## src/rtl/apb_packet_master.sv

```systemverilog
// APB write master: sends a token-id write (0x20) then N payload word writes (0x24) per packet.
// Optional pready timeout with err_o is enabled by defining APB_PACKET_MASTER_TIMEOUT_EN.
module apb_packet_master #(
    parameter int unsigned BUS_AW            = 6,
    parameter int unsigned BUS_DW            = 32,
    parameter int unsigned MAX_CHANNEL_NUM   = 128,
    parameter int unsigned TOKEN_TABLE_ENTRY = 32,
    parameter int unsigned TIMEOUT_CYCLES    = 1024
) (
    input  logic                                 clk_i,
    input  logic                                 rst_i,
    input  logic                                 pkt_valid_i,
    output logic                                 pkt_ready_o,
    input  logic [$clog2(TOKEN_TABLE_ENTRY)-1:0] pkt_token_id_i,
    input  logic [$clog2(MAX_CHANNEL_NUM)-1:0]   pkt_channel_num_i,
    input  logic                                 word_valid_i,
    input  logic [BUS_DW-1:0]                    word_data_i,
    output logic                                 word_ready_o,
    output logic [BUS_AW-1:0]                    m_paddr_o,
    output logic                                 m_pwrite_o,
    output logic                                 m_psel_o,
    output logic                                 m_penable_o,
    output logic [BUS_DW-1:0]                    m_pwdata_o,
    input  logic                                 m_pready_i,
    input  logic [BUS_DW-1:0]                    m_prdata_i,
`ifdef APB_PACKET_MASTER_TIMEOUT_EN
    output logic                                 err_o,
`endif
    output logic                                 busy_o,
    output logic                                 done_o
);

    localparam int unsigned CntW = $clog2(MAX_CHANNEL_NUM);
    localparam logic [BUS_AW-1:0] TokAddr  = BUS_AW'(6'h20);
    localparam logic [BUS_AW-1:0] WordAddr = BUS_AW'(6'h24);

    typedef enum logic [2:0] {
        StIdle,
        StTokSetup,
        StTokAccess,
        StWordWait,
        StWordSetup,
        StWordAccess,
        StDone
    } state_e;

    state_e              state_q, state_d;
    logic [CntW-1:0]     cnt_q, cnt_d;
    logic [CntW-1:0]     chan_q, chan_d;
    logic [BUS_AW-1:0]   paddr_q, paddr_d;
    logic [BUS_DW-1:0]   pwdata_q, pwdata_d;
    logic                timeout_hit;
    logic                err_d;

    // Read data is never consumed: the master only issues writes.
    logic unused_prdata;
    assign unused_prdata = ^m_prdata_i;

`ifdef APB_PACKET_MASTER_TIMEOUT_EN
    localparam int unsigned ToW = (TIMEOUT_CYCLES > 1) ? $clog2(TIMEOUT_CYCLES) : 1;

    logic [ToW-1:0] to_cnt_q, to_cnt_d;
    logic           err_q;
    logic           in_access;

    assign in_access   = (state_q == StTokAccess) || (state_q == StWordAccess);
    // Counts stalled ACCESS cycles; the TIMEOUT_CYCLES-th stalled cycle aborts the packet.
    assign timeout_hit = in_access && !m_pready_i && (to_cnt_q == ToW'(TIMEOUT_CYCLES - 1));

    always_comb begin
        to_cnt_d = '0;
        if (in_access && !m_pready_i) begin
            to_cnt_d = to_cnt_q + ToW'(1);
        end
    end

    always_ff @(posedge clk_i) begin
        if (rst_i) begin
            to_cnt_q <= '0;
            err_q    <= 1'b0;
        end else begin
            to_cnt_q <= to_cnt_d;
            err_q    <= err_d;
        end
    end

    assign err_o = err_q;
`else
    logic unused_timeout;
    assign timeout_hit    = 1'b0;
    assign unused_timeout = (TIMEOUT_CYCLES != 0) ^ err_d;
`endif

    always_ff @(posedge clk_i) begin
        if (rst_i) begin
            state_q  <= StIdle;
            cnt_q    <= '0;
            chan_q   <= '0;
            paddr_q  <= '0;
            pwdata_q <= '0;
        end else begin
            state_q  <= state_d;
            cnt_q    <= cnt_d;
            chan_q   <= chan_d;
            paddr_q  <= paddr_d;
            pwdata_q <= pwdata_d;
        end
    end

    always_comb begin
        state_d  = state_q;
        cnt_d    = cnt_q;
        chan_d   = chan_q;
        paddr_d  = paddr_q;
        pwdata_d = pwdata_q;
        err_d    = 1'b0;
        unique case (state_q)
            StIdle: begin
                if (pkt_valid_i) begin
                    chan_d   = pkt_channel_num_i;
                    paddr_d  = TokAddr;
                    pwdata_d = BUS_DW'(pkt_token_id_i);
                    state_d  = StTokSetup;
                end
            end
            StTokSetup: state_d = StTokAccess;
            StTokAccess: begin
                if (m_pready_i) begin
                    cnt_d   = chan_q;
                    state_d = StWordWait;
                end else if (timeout_hit) begin
                    err_d   = 1'b1;
                    state_d = StIdle;
                end
            end
            StWordWait: begin
                if (word_valid_i) begin
                    paddr_d  = WordAddr;
                    pwdata_d = word_data_i;
                    state_d  = StWordSetup;
                end
            end
            StWordSetup: state_d = StWordAccess;
            StWordAccess: begin
                if (m_pready_i) begin
                    if (cnt_q == '0) begin
                        state_d = StDone;
                    end else begin
                        cnt_d   = cnt_q - CntW'(1);
                        state_d = StWordWait;
                    end
                end else if (timeout_hit) begin
                    err_d   = 1'b1;
                    state_d = StIdle;
                end
            end
            StDone: state_d = StIdle;
            default: state_d = StIdle;
        endcase
    end

    always_comb begin
        m_psel_o    = 1'b0;
        m_penable_o = 1'b0;
        unique case (state_q)
            StTokSetup, StWordSetup: m_psel_o = 1'b1;
            StTokAccess, StWordAccess: begin
                m_psel_o    = 1'b1;
                m_penable_o = 1'b1;
            end
            default: ;
        endcase
    end

    assign m_pwrite_o   = m_psel_o;
    assign m_paddr_o    = paddr_q;
    assign m_pwdata_o   = pwdata_q;
    assign pkt_ready_o  = (state_q == StIdle);
    assign word_ready_o = (state_q == StWordWait);
    assign busy_o       = (state_q != StIdle);
    assign done_o       = (state_q == StDone);

endmodule
```

## config.mk

```make
export PLATFORM = asap7
export DESIGN_NAME = apb_packet_master
export DESIGN_NICKNAME = d
export VERILOG_FILES = /design/src/rtl/apb_packet_master.sv
export SDC_FILE = /design/constraint.sdc
export NUM_CORES = 1
export LEC_CHECK = 0
export BUFFER_PORTS_ARGS = -buffer_cell BUFx2_ASAP7_75t_R
export CAP_MARGIN = 0
export CORE_MARGIN = 1
export CORE_UTILIZATION = 25
export CORNER = BC
export DETAILED_ROUTE_END_ITERATION = 8
export SETUP_SLACK_MARGIN = 10.0
export SYNTH_ARGS = -nofsm -noshare
export SYNTH_HDL_FRONTEND = slang
export SYNTH_SLANG_ARGS = --single-unit
```

## constraint.sdc

```tcl
# times in ps, capacitances in fF
create_clock -name clk_i -period 182 [get_ports clk_i]
set_input_delay 27.3 -clock clk_i [delete_from_list [all_inputs] [get_ports clk_i]]
set_output_delay 27.3 -clock clk_i [all_outputs]
set_load 5 [all_outputs]
```

==> impl_metrics.ini, run 1 <==
[cells_and_area]
area.growth.synth_to_final_pct = 44.5
mostFrequentLayoutCells = 111 x BUFx2, 52 x INVx1, 50 x DFFHQNx1
utilization_pct = 37.2
num_antenna_cells = 0
num-nets-final = 518
design_area_um2 = 53.4
final_cells = 526
multi_input_area_um2 = 18.1
final_common_cell = BUFx2
fillerInstances = 682
drive_above_1_share_pct = 50.5
ff_latch_area_um2 = 14.9

[sta]
worstMarginPinSlew_ps = 90.6
finalHoldViolCount = 0
period_minus_slack_ps = 201
setup_ws_ps = -18.8
drv_slew = 0
fin_crit_sh_pct = 110
holdWs_ps = 5.40
setup_viol = 41
slew-limit-headroom_pct = 71.7
rsz0062_at_grt = yes
skew_ps = 2.46
fmax_ghz = 4.98

[placed_design]
dp_cells = 471
io_buffer_count = 89
dpl_cell_area_um2 = 46.7
hpwl_um = 626
place.gp.congestion = 0.548

[grt]
grt_overflow = 0
grt_pass1_wl_um = 1360
grt_pass1_vias = 2997
grt_max_degree = 24
gr-usage-all-layers_pct = 5.37

[synthesis]
synth.avg_cell_area_um2 = 0.129
synth_ff_type = DFFHQNx1
synth_cells = 287
ys_seq_elements = 51
syn_area_um2 = 37.0
ys_warn_count = 1
synth_area_leaders = DFFHQNx1 40%, AOI22x1 11%, NOR2x1 8.8%, INVx1 6.3%, OA211x2 4.4%
synth_top_area_cell = DFFHQNx1
async_flop_share_pct = 0
ys_seq_area_share_pct = 40.2
synth_top_area_share_pct = 40.2
ys_types = 31

[clocking]
h-tree-depth = 2
cts_buffers = 5
clk_latency_ps = 45
clkTransAtPathRegs_ps = 21
root_buffer = BUFx4
cts_tree = built
clk_path_buf_depth = 2
clock_sinks = 51

[routing]
dr_wl_m4_um = 88
drc = 0
drt_pass1_iterations = 2
wl_per_cell_um = 1.64
drtAntennaViolNets = 0
num_vias = 3073
post_drt_via_cell_ratio = 5.84
routedLengthm2_um = 329
wl_um = 865
drtIter0Drc = 86
dr_wl_m3_um = 401

[critical_path]
end_kind = output pin
cp.arrival_ps = 174
cp.required_ps = 155
slowest_delay_ps = 41
crit_type = reg2out
start_kind = register
worstPathCellList = BUFx3, INVx1, AND3x4, OR2x2, BUFx6f
slowest_stage = DFFHQNx1
cp_max_fo = 7

[job]
cap_viol_max_count = 0

[die]
dieHeight_um = 14.2
die_area_um2 = 201
io-pin-count = 126
initial_utilization_pct = 25.7
dieWidth_um = 14.2
core_um2 = 144
num_rows = 44

[outcome]
violations = setup timing
status = finished with violations

[power]
irDropWorstVdd_uv = 5120
powerDensity_mw_per_mm2 = 22100
leakagePower_nw = 37.4
power_mw = 1.18

[min_path]
min_path_type = in2reg
-- worst paths after layout --
| path | startpoint | endpoint | slack, ps | cells after the start |
|---|---|---|---|---|
| max | state_q[0]$_SDFFE_PP0P_ | m_penable_o | -19 | 5 |
| min | word_data_i[30] | m_pwdata_o[30]$_SDFFE_PP0P_ | 5 | 4 |
| max reg2reg | state_q[0]$_SDFFE_PP0P_ | state_q[2]$_SDFFE_PP0P_ | -10 | 8 |
| min reg2reg | m_pwdata_o[4]$_SDFFE_PP0P_ | m_pwdata_o[4]$_SDFFE_PP0P_ | 40 | 1 |
-- timing repair --
action	in CTS	in global routing
setup buffers	16	4
pin swaps	13	10
endpoints found under the hold margin	28	0
hold buffers	28	0
endpoints found under the setup margin	38	56
gates resized for setup	44	4
gates cloned	1	1
-- state kept, by name, indices dropped and copies added, names as in the netlist --
signal,count
m_pwdata_o,32
m_paddr_o,2
state_q,3
cnt_q,7
chan_q,7
-- power breakdown --
| group | switching, mW | internal (mW) |
|---|---|---|
| Clock | 0.141 | 0.165 |
| Sequential | 0.0129 | 0.457 |
| Combinational | 0.194 | 0.209 |
-- through the flow --
stage | worst slack [ps] | setup TNS (ps)
global route | -26.6 | -587
CTS | -20.8 | -269
global placement | -4.01 | -19.6
finish | -18.8 | -329
detailed placement | -4.85 | -26.0
floorplan | 8.09 | 0
-- worst max-delay path: cells and delay by family, from the launching register on --
family | cells | cell delay, ps
flip-flops | 1 | 41
AND/OR/NAND/NOR | 2 | 42
buffers and inverters | 3 | 44
-- logic make-up after synthesis --
group	synth area share [%]
buffers and inverters	12.8
and+or+nand+nor	20.5
AOI/OAI and AO/OA	25.9
DFF	40.2
other	0.118
xor gates and xnor gates	0.434
-- final cells by class --
| class | count | area share (%) |
|---|---|---|
| multi-input combinational | 158 | 33.8 |
| inverter | 54 | 4.50 |
| sequential | 51 | 27.9 |
| timing repair buffer | 163 | 26.5 |
| tap | 88 | 4.80 |
| tie | 4 | 0.328 |
| clock buffer | 8 | 2.21 |
-- cells in the mapped netlist (2+ instances only) --
library cell / n
NAND2x1: 9
BUFx2: 11
INVx1: 53
AND3x1: 7
AND2x2: 7
AOI21x1: 5
AO21x1: 3
OR4x1: 2
OR3x1: 6
AOI22x1: 27
AOI211x1: 6
AO32x1: 6
OA211x2: 14
BUFx6f: 8
DFFHQNx1: 51
NOR2x1: 37
AND4x1: 4
OAI21x1: 3
OA21x2: 7
OR2x2: 8
BUFx3: 3
-- metal layers --
layer / part of all wire (%) / vias up / GRT usage (%)
M4: 10 / 56 / 2.40
M3: 46 / 173 / 10.7
M1: - / 1240 / -
M6: 0 / 0 / 0
M7: 0 / - / 0
M2: 38 / 1604 / 11.0
M5: 5.3 / 0 / 2.10
(Power assumes the default switching activity.)
==> inputs of run 2 (changes only) <==
==> constraint.sdc (replaced) <==
# times in ps, capacitances in fF
create_clock -name clk_i -period 220 [get_ports clk_i]
set_input_delay 33 -clock clk_i [delete_from_list [all_inputs] [get_ports clk_i]]
set_output_delay 33 -clock clk_i [all_outputs]
set_load 5 [all_outputs]
==> run 2 against run 1 <==
- die area unchanged
- critical endpoint is now busy_o
- the flow now finishes without violations
- design area down 8.6%
- first-iteration DRC count up 9.3%
- sequential power down 17%
- global-route usage down 0.49 points
- wire length down 7.3%
- via count down 7.7%
- largest power group unchanged
- critical path type unchanged
- clock-buffer cell count down 1
- worst setup slack better by 32 ps
- critical path depth down 1
==> impl_metrics.ini, run 2 (same netlist as run 1, synthesis figures left out) <==
[clocking]
root_buffer = BUFx4
clk_latency_ps = 45
clock_sinks = 51
clk_path_buf_depth = 2
clkTransAtPathRegs_ps = 23
h-tree-depth = 2
cts_buffers = 5
cts_tree = built

[die]
io-pin-count = 126
dieHeight_um = 14.2
core_um2 = 144
dieWidth_um = 14.2
die_area_um2 = 201
initial_utilization_pct = 25.7
num_rows = 44

[cells_and_area]
final_cells = 494
num-nets-final = 486
area.growth.synth_to_final_pct = 32.1
num_antenna_cells = 0
largest_reg_flops = 32
drive_above_1_share_pct = 46.6
final_common_cell = BUFx2
fillerInstances = 636
mostFrequentLayoutCells = 114 x BUFx2, 52 x INVx1, 48 x DFFHQNx1

[sta]
setup_viol = 0
finalHoldViolCount = 0
worstMarginPinSlew_ps = 88.6
skew_ps = 2.75
drv_slew = 0
slew-limit-headroom_pct = 72.3
fin_crit_sh_pct = 94.0
rsz0062_at_grt = yes
period_minus_slack_ps = 207
fmax_ghz = 4.83
fin_setup_tns_ps = 0

[grt]
grt_overflow = 0
grt_pass1_vias = 2700
grt_pass1_wl_um = 1250
gr-usage-all-layers_pct = 4.88
grt_max_degree = 28

[routing]
wl_um = 802
drtAntennaViolNets = 0
dr_wl_m3_um = 334
dr_wl_m4_um = 88
routedLengthm2_um = 319
drc = 0
drt_pass1_iterations = 4
wl_per_cell_um = 1.62
num_vias = 2835
drtIter0Drc = 94
post_drt_via_cell_ratio = 5.74

[power]
irDropWorstVdd_uv = 4440
powerDensity_mw_per_mm2 = 18000
power_mw = 0.880
leakagePower_nw = 31.4

[critical_path]
crit_type = reg2out
cp.required_ps = 187
cp_max_fo = 5
end_kind = output pin
cp.arrival_ps = 174
start_kind = register

[job]
cap_viol_max_count = 0

[min_path]
min_path_type = in2reg

[outcome]
status = complete, no violations

[placed_design]
io_buffer_count = 89
hpwl_um = 587
place.gp.congestion = 0.545
dp_cells = 450
==> run 2: final timing paths <==
| path | from | end | slack, ps | cells past startpoint |
|---|---|---|---|---|
| min reg2reg | m_pwdata_o[1]$_SDFFE_PP0P_ | m_pwdata_o[1]$_SDFFE_PP0P_ | 40 | 1 |
| max | state_q[0]$_SDFFE_PP0P_ | busy_o | 13 | 4 |
| max reg2reg | state_q[0]$_SDFFE_PP0P_ | m_pwdata_o[18]$_SDFFE_PP0P_ | 25 | 6 |
| min | pkt_channel_num_i[1] | chan_q[1]$_SDFFE_PP0P_ | 5 | 2 |
==> run 2: layout make-up <==
| type | count | area (µm²) | area share [%] |
|---|---|---|---|
| sequential | 51 | 14.9 | 30.5 |
| clock inverter | 1 | 0.117 | 0.239 |
| multi-input combinational | 158 | 17.6 | 36.1 |
| inverter | 54 | 2.39 | 4.90 |
| timing repair buffer | 131 | 10.1 | 20.6 |
| clock buffer | 7 | 0.977 | 2.00 |
| tie | 4 | 0.175 | 0.358 |
| tap | 88 | 2.57 | 5.26 |
==> run 2: routing by layer <==
metal  share of wire, %  GRT usage [%]
M2                   40           10.6
M3                   42           8.64
M4                   11           2.56
M5                  7.0           2.29
M6                 0.37              0
M7                    0              0
==> run 2: critical path, stage by stage (launching register included) <==
cell and delay (ps):
DFFHQNx2 54, BUFx3 20, AND3x2 26, INVx1 7, BUFx2 19
==> run 2: stage by stage <==
step / cell area (µm²) / hold slack, ps / worst slack, ps / util (%)
2_1_floorplan: 37.1 / 34.5 / 42.5 / -
3_3_place_gp: 44.5 / 40.3 / 14.1 / 30.9
3_5_place_dp: 44.5 / 40.0 / 12.7 / 30.9
4_1_cts: 48.0 / 3.98 / 6.58 / 33.4
5_1_grt: 48.8 / 2.13 / 7.50 / 34.0
6_report: 48.8 / 4.94 / 13.2 / 34.0
==> run 2: where the power goes <==
part	switching [mW]	internal, mW	total (mW)	leakage, nW
clock	0.121	0.121	0.241	0.935
combinational	0.140	0.108	0.248	22.0
sequential	0.0120	0.378	0.390	8.48
total	0.273	0.607	0.880	31.4
==> run 2: what timing repair did <==
item	4_1_cts	5_1_grt
pin swaps	0	2
endpoints found under the setup margin	5	4
resized for setup	5	10
endpoints found under the hold margin	27	0
hold buffers	27	0
setup buffers	4	5
==> inputs of run 3 (changes only) <==
--- a/config.mk
+++ b/config.mk
@@ -8,9 +8,11 @@
 export BUFFER_PORTS_ARGS = -buffer_cell BUFx2_ASAP7_75t_R
 export CAP_MARGIN = 0
 export CORE_MARGIN = 1
-export CORE_UTILIZATION = 25
+export CORE_UTILIZATION = 47
 export CORNER = BC
+export CTS_BUF_LIST = BUFx4_ASAP7_75t_R BUFx8_ASAP7_75t_R
 export DETAILED_ROUTE_END_ITERATION = 8
+export PLACE_DENSITY = 0.79
 export SETUP_SLACK_MARGIN = 10.0
 export SYNTH_ARGS = -nofsm -noshare
 export SYNTH_HDL_FRONTEND = slang
==> run 3 against run 2 <==
- die area fell by 41%
- sequential power is essentially flat
- sequential share of layout area is 0.65 points higher
- worst setup slack lost 1.7 ps
- clock skew is 2.8 ps higher
- combinational power barely moved
- wire length shrank 5.4%
- register-to-register slack got worse by 8 ps
- total power down 4.8%
- first-iteration DRC count is 54% lower
==> impl_metrics.ini, run 3 (same netlist as run 1, synthesis figures left out) <==
[sta]
slew-limit-headroom_pct = 69.7
setup_ws_ps = 11.4
fin_crit_sh_pct = 94.8
fin_setup_tns_ps = 0
period_minus_slack_ps = 209
setup_viol = 0
finalHoldViolCount = 0
rsz0062_at_grt = yes
drv_slew = 0
worstMarginPinSlew_ps = 96.9
fmax_ghz = 4.79
skew_ps = 5.55

[grt]
grt_max_degree = 38
grt_pass1_vias = 2692
gr-usage-all-layers_pct = 7.90
grt_pass1_wl_um = 1250
grt_overflow = 0

[cells_and_area]
design_area_um2 = 47.8
drive_above_1_share_pct = 46.6
fillerInstances = 396
final_common_cell = BUFx2
num_antenna_cells = 0
num-nets-final = 486
multi_input_area_um2 = 17.6
mostFrequentLayoutCells = 113 x BUFx2, 52 x INVx1, 48 x DFFHQNx1
area.growth.synth_to_final_pct = 29.3
ff_latch_area_um2 = 14.9
largest_reg_flops = 32

[clocking]
clkTransAtPathRegs_ps = 26
h-tree-depth = 2
cts_tree = built
clk_path_buf_depth = 2
root_buffer = BUFx4
clk_latency_ps = 47
clock_sinks = 51
cts_buffers = 5

[die]
die_area_um2 = 118
io-pin-count = 126
core_um2 = 76.0
num_rows = 32
dieHeight_um = 10.9
dieWidth_um = 10.9
initial_utilization_pct = 48.6

[power]
power_mw = 0.838
powerDensity_mw_per_mm2 = 17500
irDropWorstVdd_uv = 4470
leakagePower_nw = 31.1

[min_path]
holdPathEnd = m_pwdata_o[18]$_SDFFE_PP0P_
holdPathStages = 3
hold_start = word_data_i[18]
min_path_type = in2reg

[routing]
num_vias = 2889
drt_pass1_iterations = 4
post_drt_via_cell_ratio = 6.15
wl_um = 759
wl_per_cell_um = 1.61
drtIter0Drc = 43
drc = 0
drtAntennaViolNets = 0

[placed_design]
place_ws_ps = 21.4
place.gp.congestion = 0.524
dpl_cell_area_um2 = 43.8
hpwl_um = 531
io_buffer_count = 89

[outcome]
status = complete, no violations

[critical_path]
reg2reg_slack_ps = 17
cp_max_fo = 6
start_kind = register
cp.arrival_ps = 176
end_kind = output pin
crit-reg2reg-launch = state_q[0]$_SDFFE_PP0P_
reg2reg_depth = 7
r2r-end = m_pwdata_o[16]$_SDFFE_PP0P_
crit_type = reg2out
cp.required_ps = 187

[job]
cap_viol_max_count = 0
[run 3: cell types whose count changed in the layout (fill, tap and decap cells not counted), sizes merged]
cell  delta
BUF      -2
INV      +2
[run 3: worst max-delay path by stage]
stage | cells past startpoint | from | slack [ps] | end
after floorplan | 5 | cnt_q[4]$_SDFFE_PP0P_ | 42 | cnt_q[0]$_SDFFE_PP0P_
after global placement | 5 | state_q[2]$_SDFFE_PP0P_ | 23 | cnt_q[1]$_SDFFE_PP0P_
after detailed placement | 5 | state_q[2]$_SDFFE_PP0P_ | 21 | cnt_q[1]$_SDFFE_PP0P_
after CTS | 4 | state_q[0]$_SDFFE_PP0P_ | 9 | busy_o
after global routing | 4 | state_q[0]$_SDFFE_PP0P_ | 7 | busy_o
final | 4 | state_q[0]$_SDFFE_PP0P_ | 11 | busy_o
[run 3: worst max-delay path: stages, from the launching register on]
cell      delay [ps]
DFFHQNx2          56
BUFx6f            18
AND3x2            26
INVx1              7
BUFx2             20
[run 3: where the power goes]
group          total [mW]  internal (mW)  switching [mW]
sequential          0.393          0.378          0.0144
combinational       0.246          0.108           0.138
clock               0.199         0.0680           0.131
total               0.838          0.554           0.283
[run 3: cell type report]
| type | count | area share [%] |
|---|---|---|
| Tap cell | 64 | 3.90 |
| Timing Repair Buffer | 131 | 20.9 |
| Tie cell | 4 | 0.366 |
| Clock inverter | 3 | 0.701 |
| Clock buffer | 5 | 1.07 |
| Inverter | 54 | 5.00 |
| Multi-Input combinational cell | 158 | 36.9 |
| Sequential cell | 51 | 31.2 |
[run 3: timing repair]
item | 4_1_cts | 5_1_grt
setup buffers | 2 | 8
hold buffers | 25 | 0
pin swaps | 0 | 3
gates cloned | 0 | 0
resized for setup | 6 | 6
endpoints found under the setup margin | 4 | 18
endpoints found under the hold margin | 25 | 0
[run 3: through the flow]
stage / util [%] / instances / hold slack [ps]
global route: 62.9 / 470 / 0.343
floorplan: - / 290 / 34.5
detailed placement: 57.6 / 427 / 40.3
finish: 62.9 / 470 / 0.359
global placement: 57.6 / 427 / 40.2
CTS: 61.7 / 462 / 0.101
[run 3: layer usage]
layer	share of wire [%]	wire length (µm)	vias to the layer above	GRT usage, %
M3	43	328	185	13.7
M2	41	311	1480	19.1
M5	5.7	43	0	3.26
M6	0	0	0	0
M4	9.9	75	48	2.91
M7	0	0	-	0
M1	-	-	1176	-
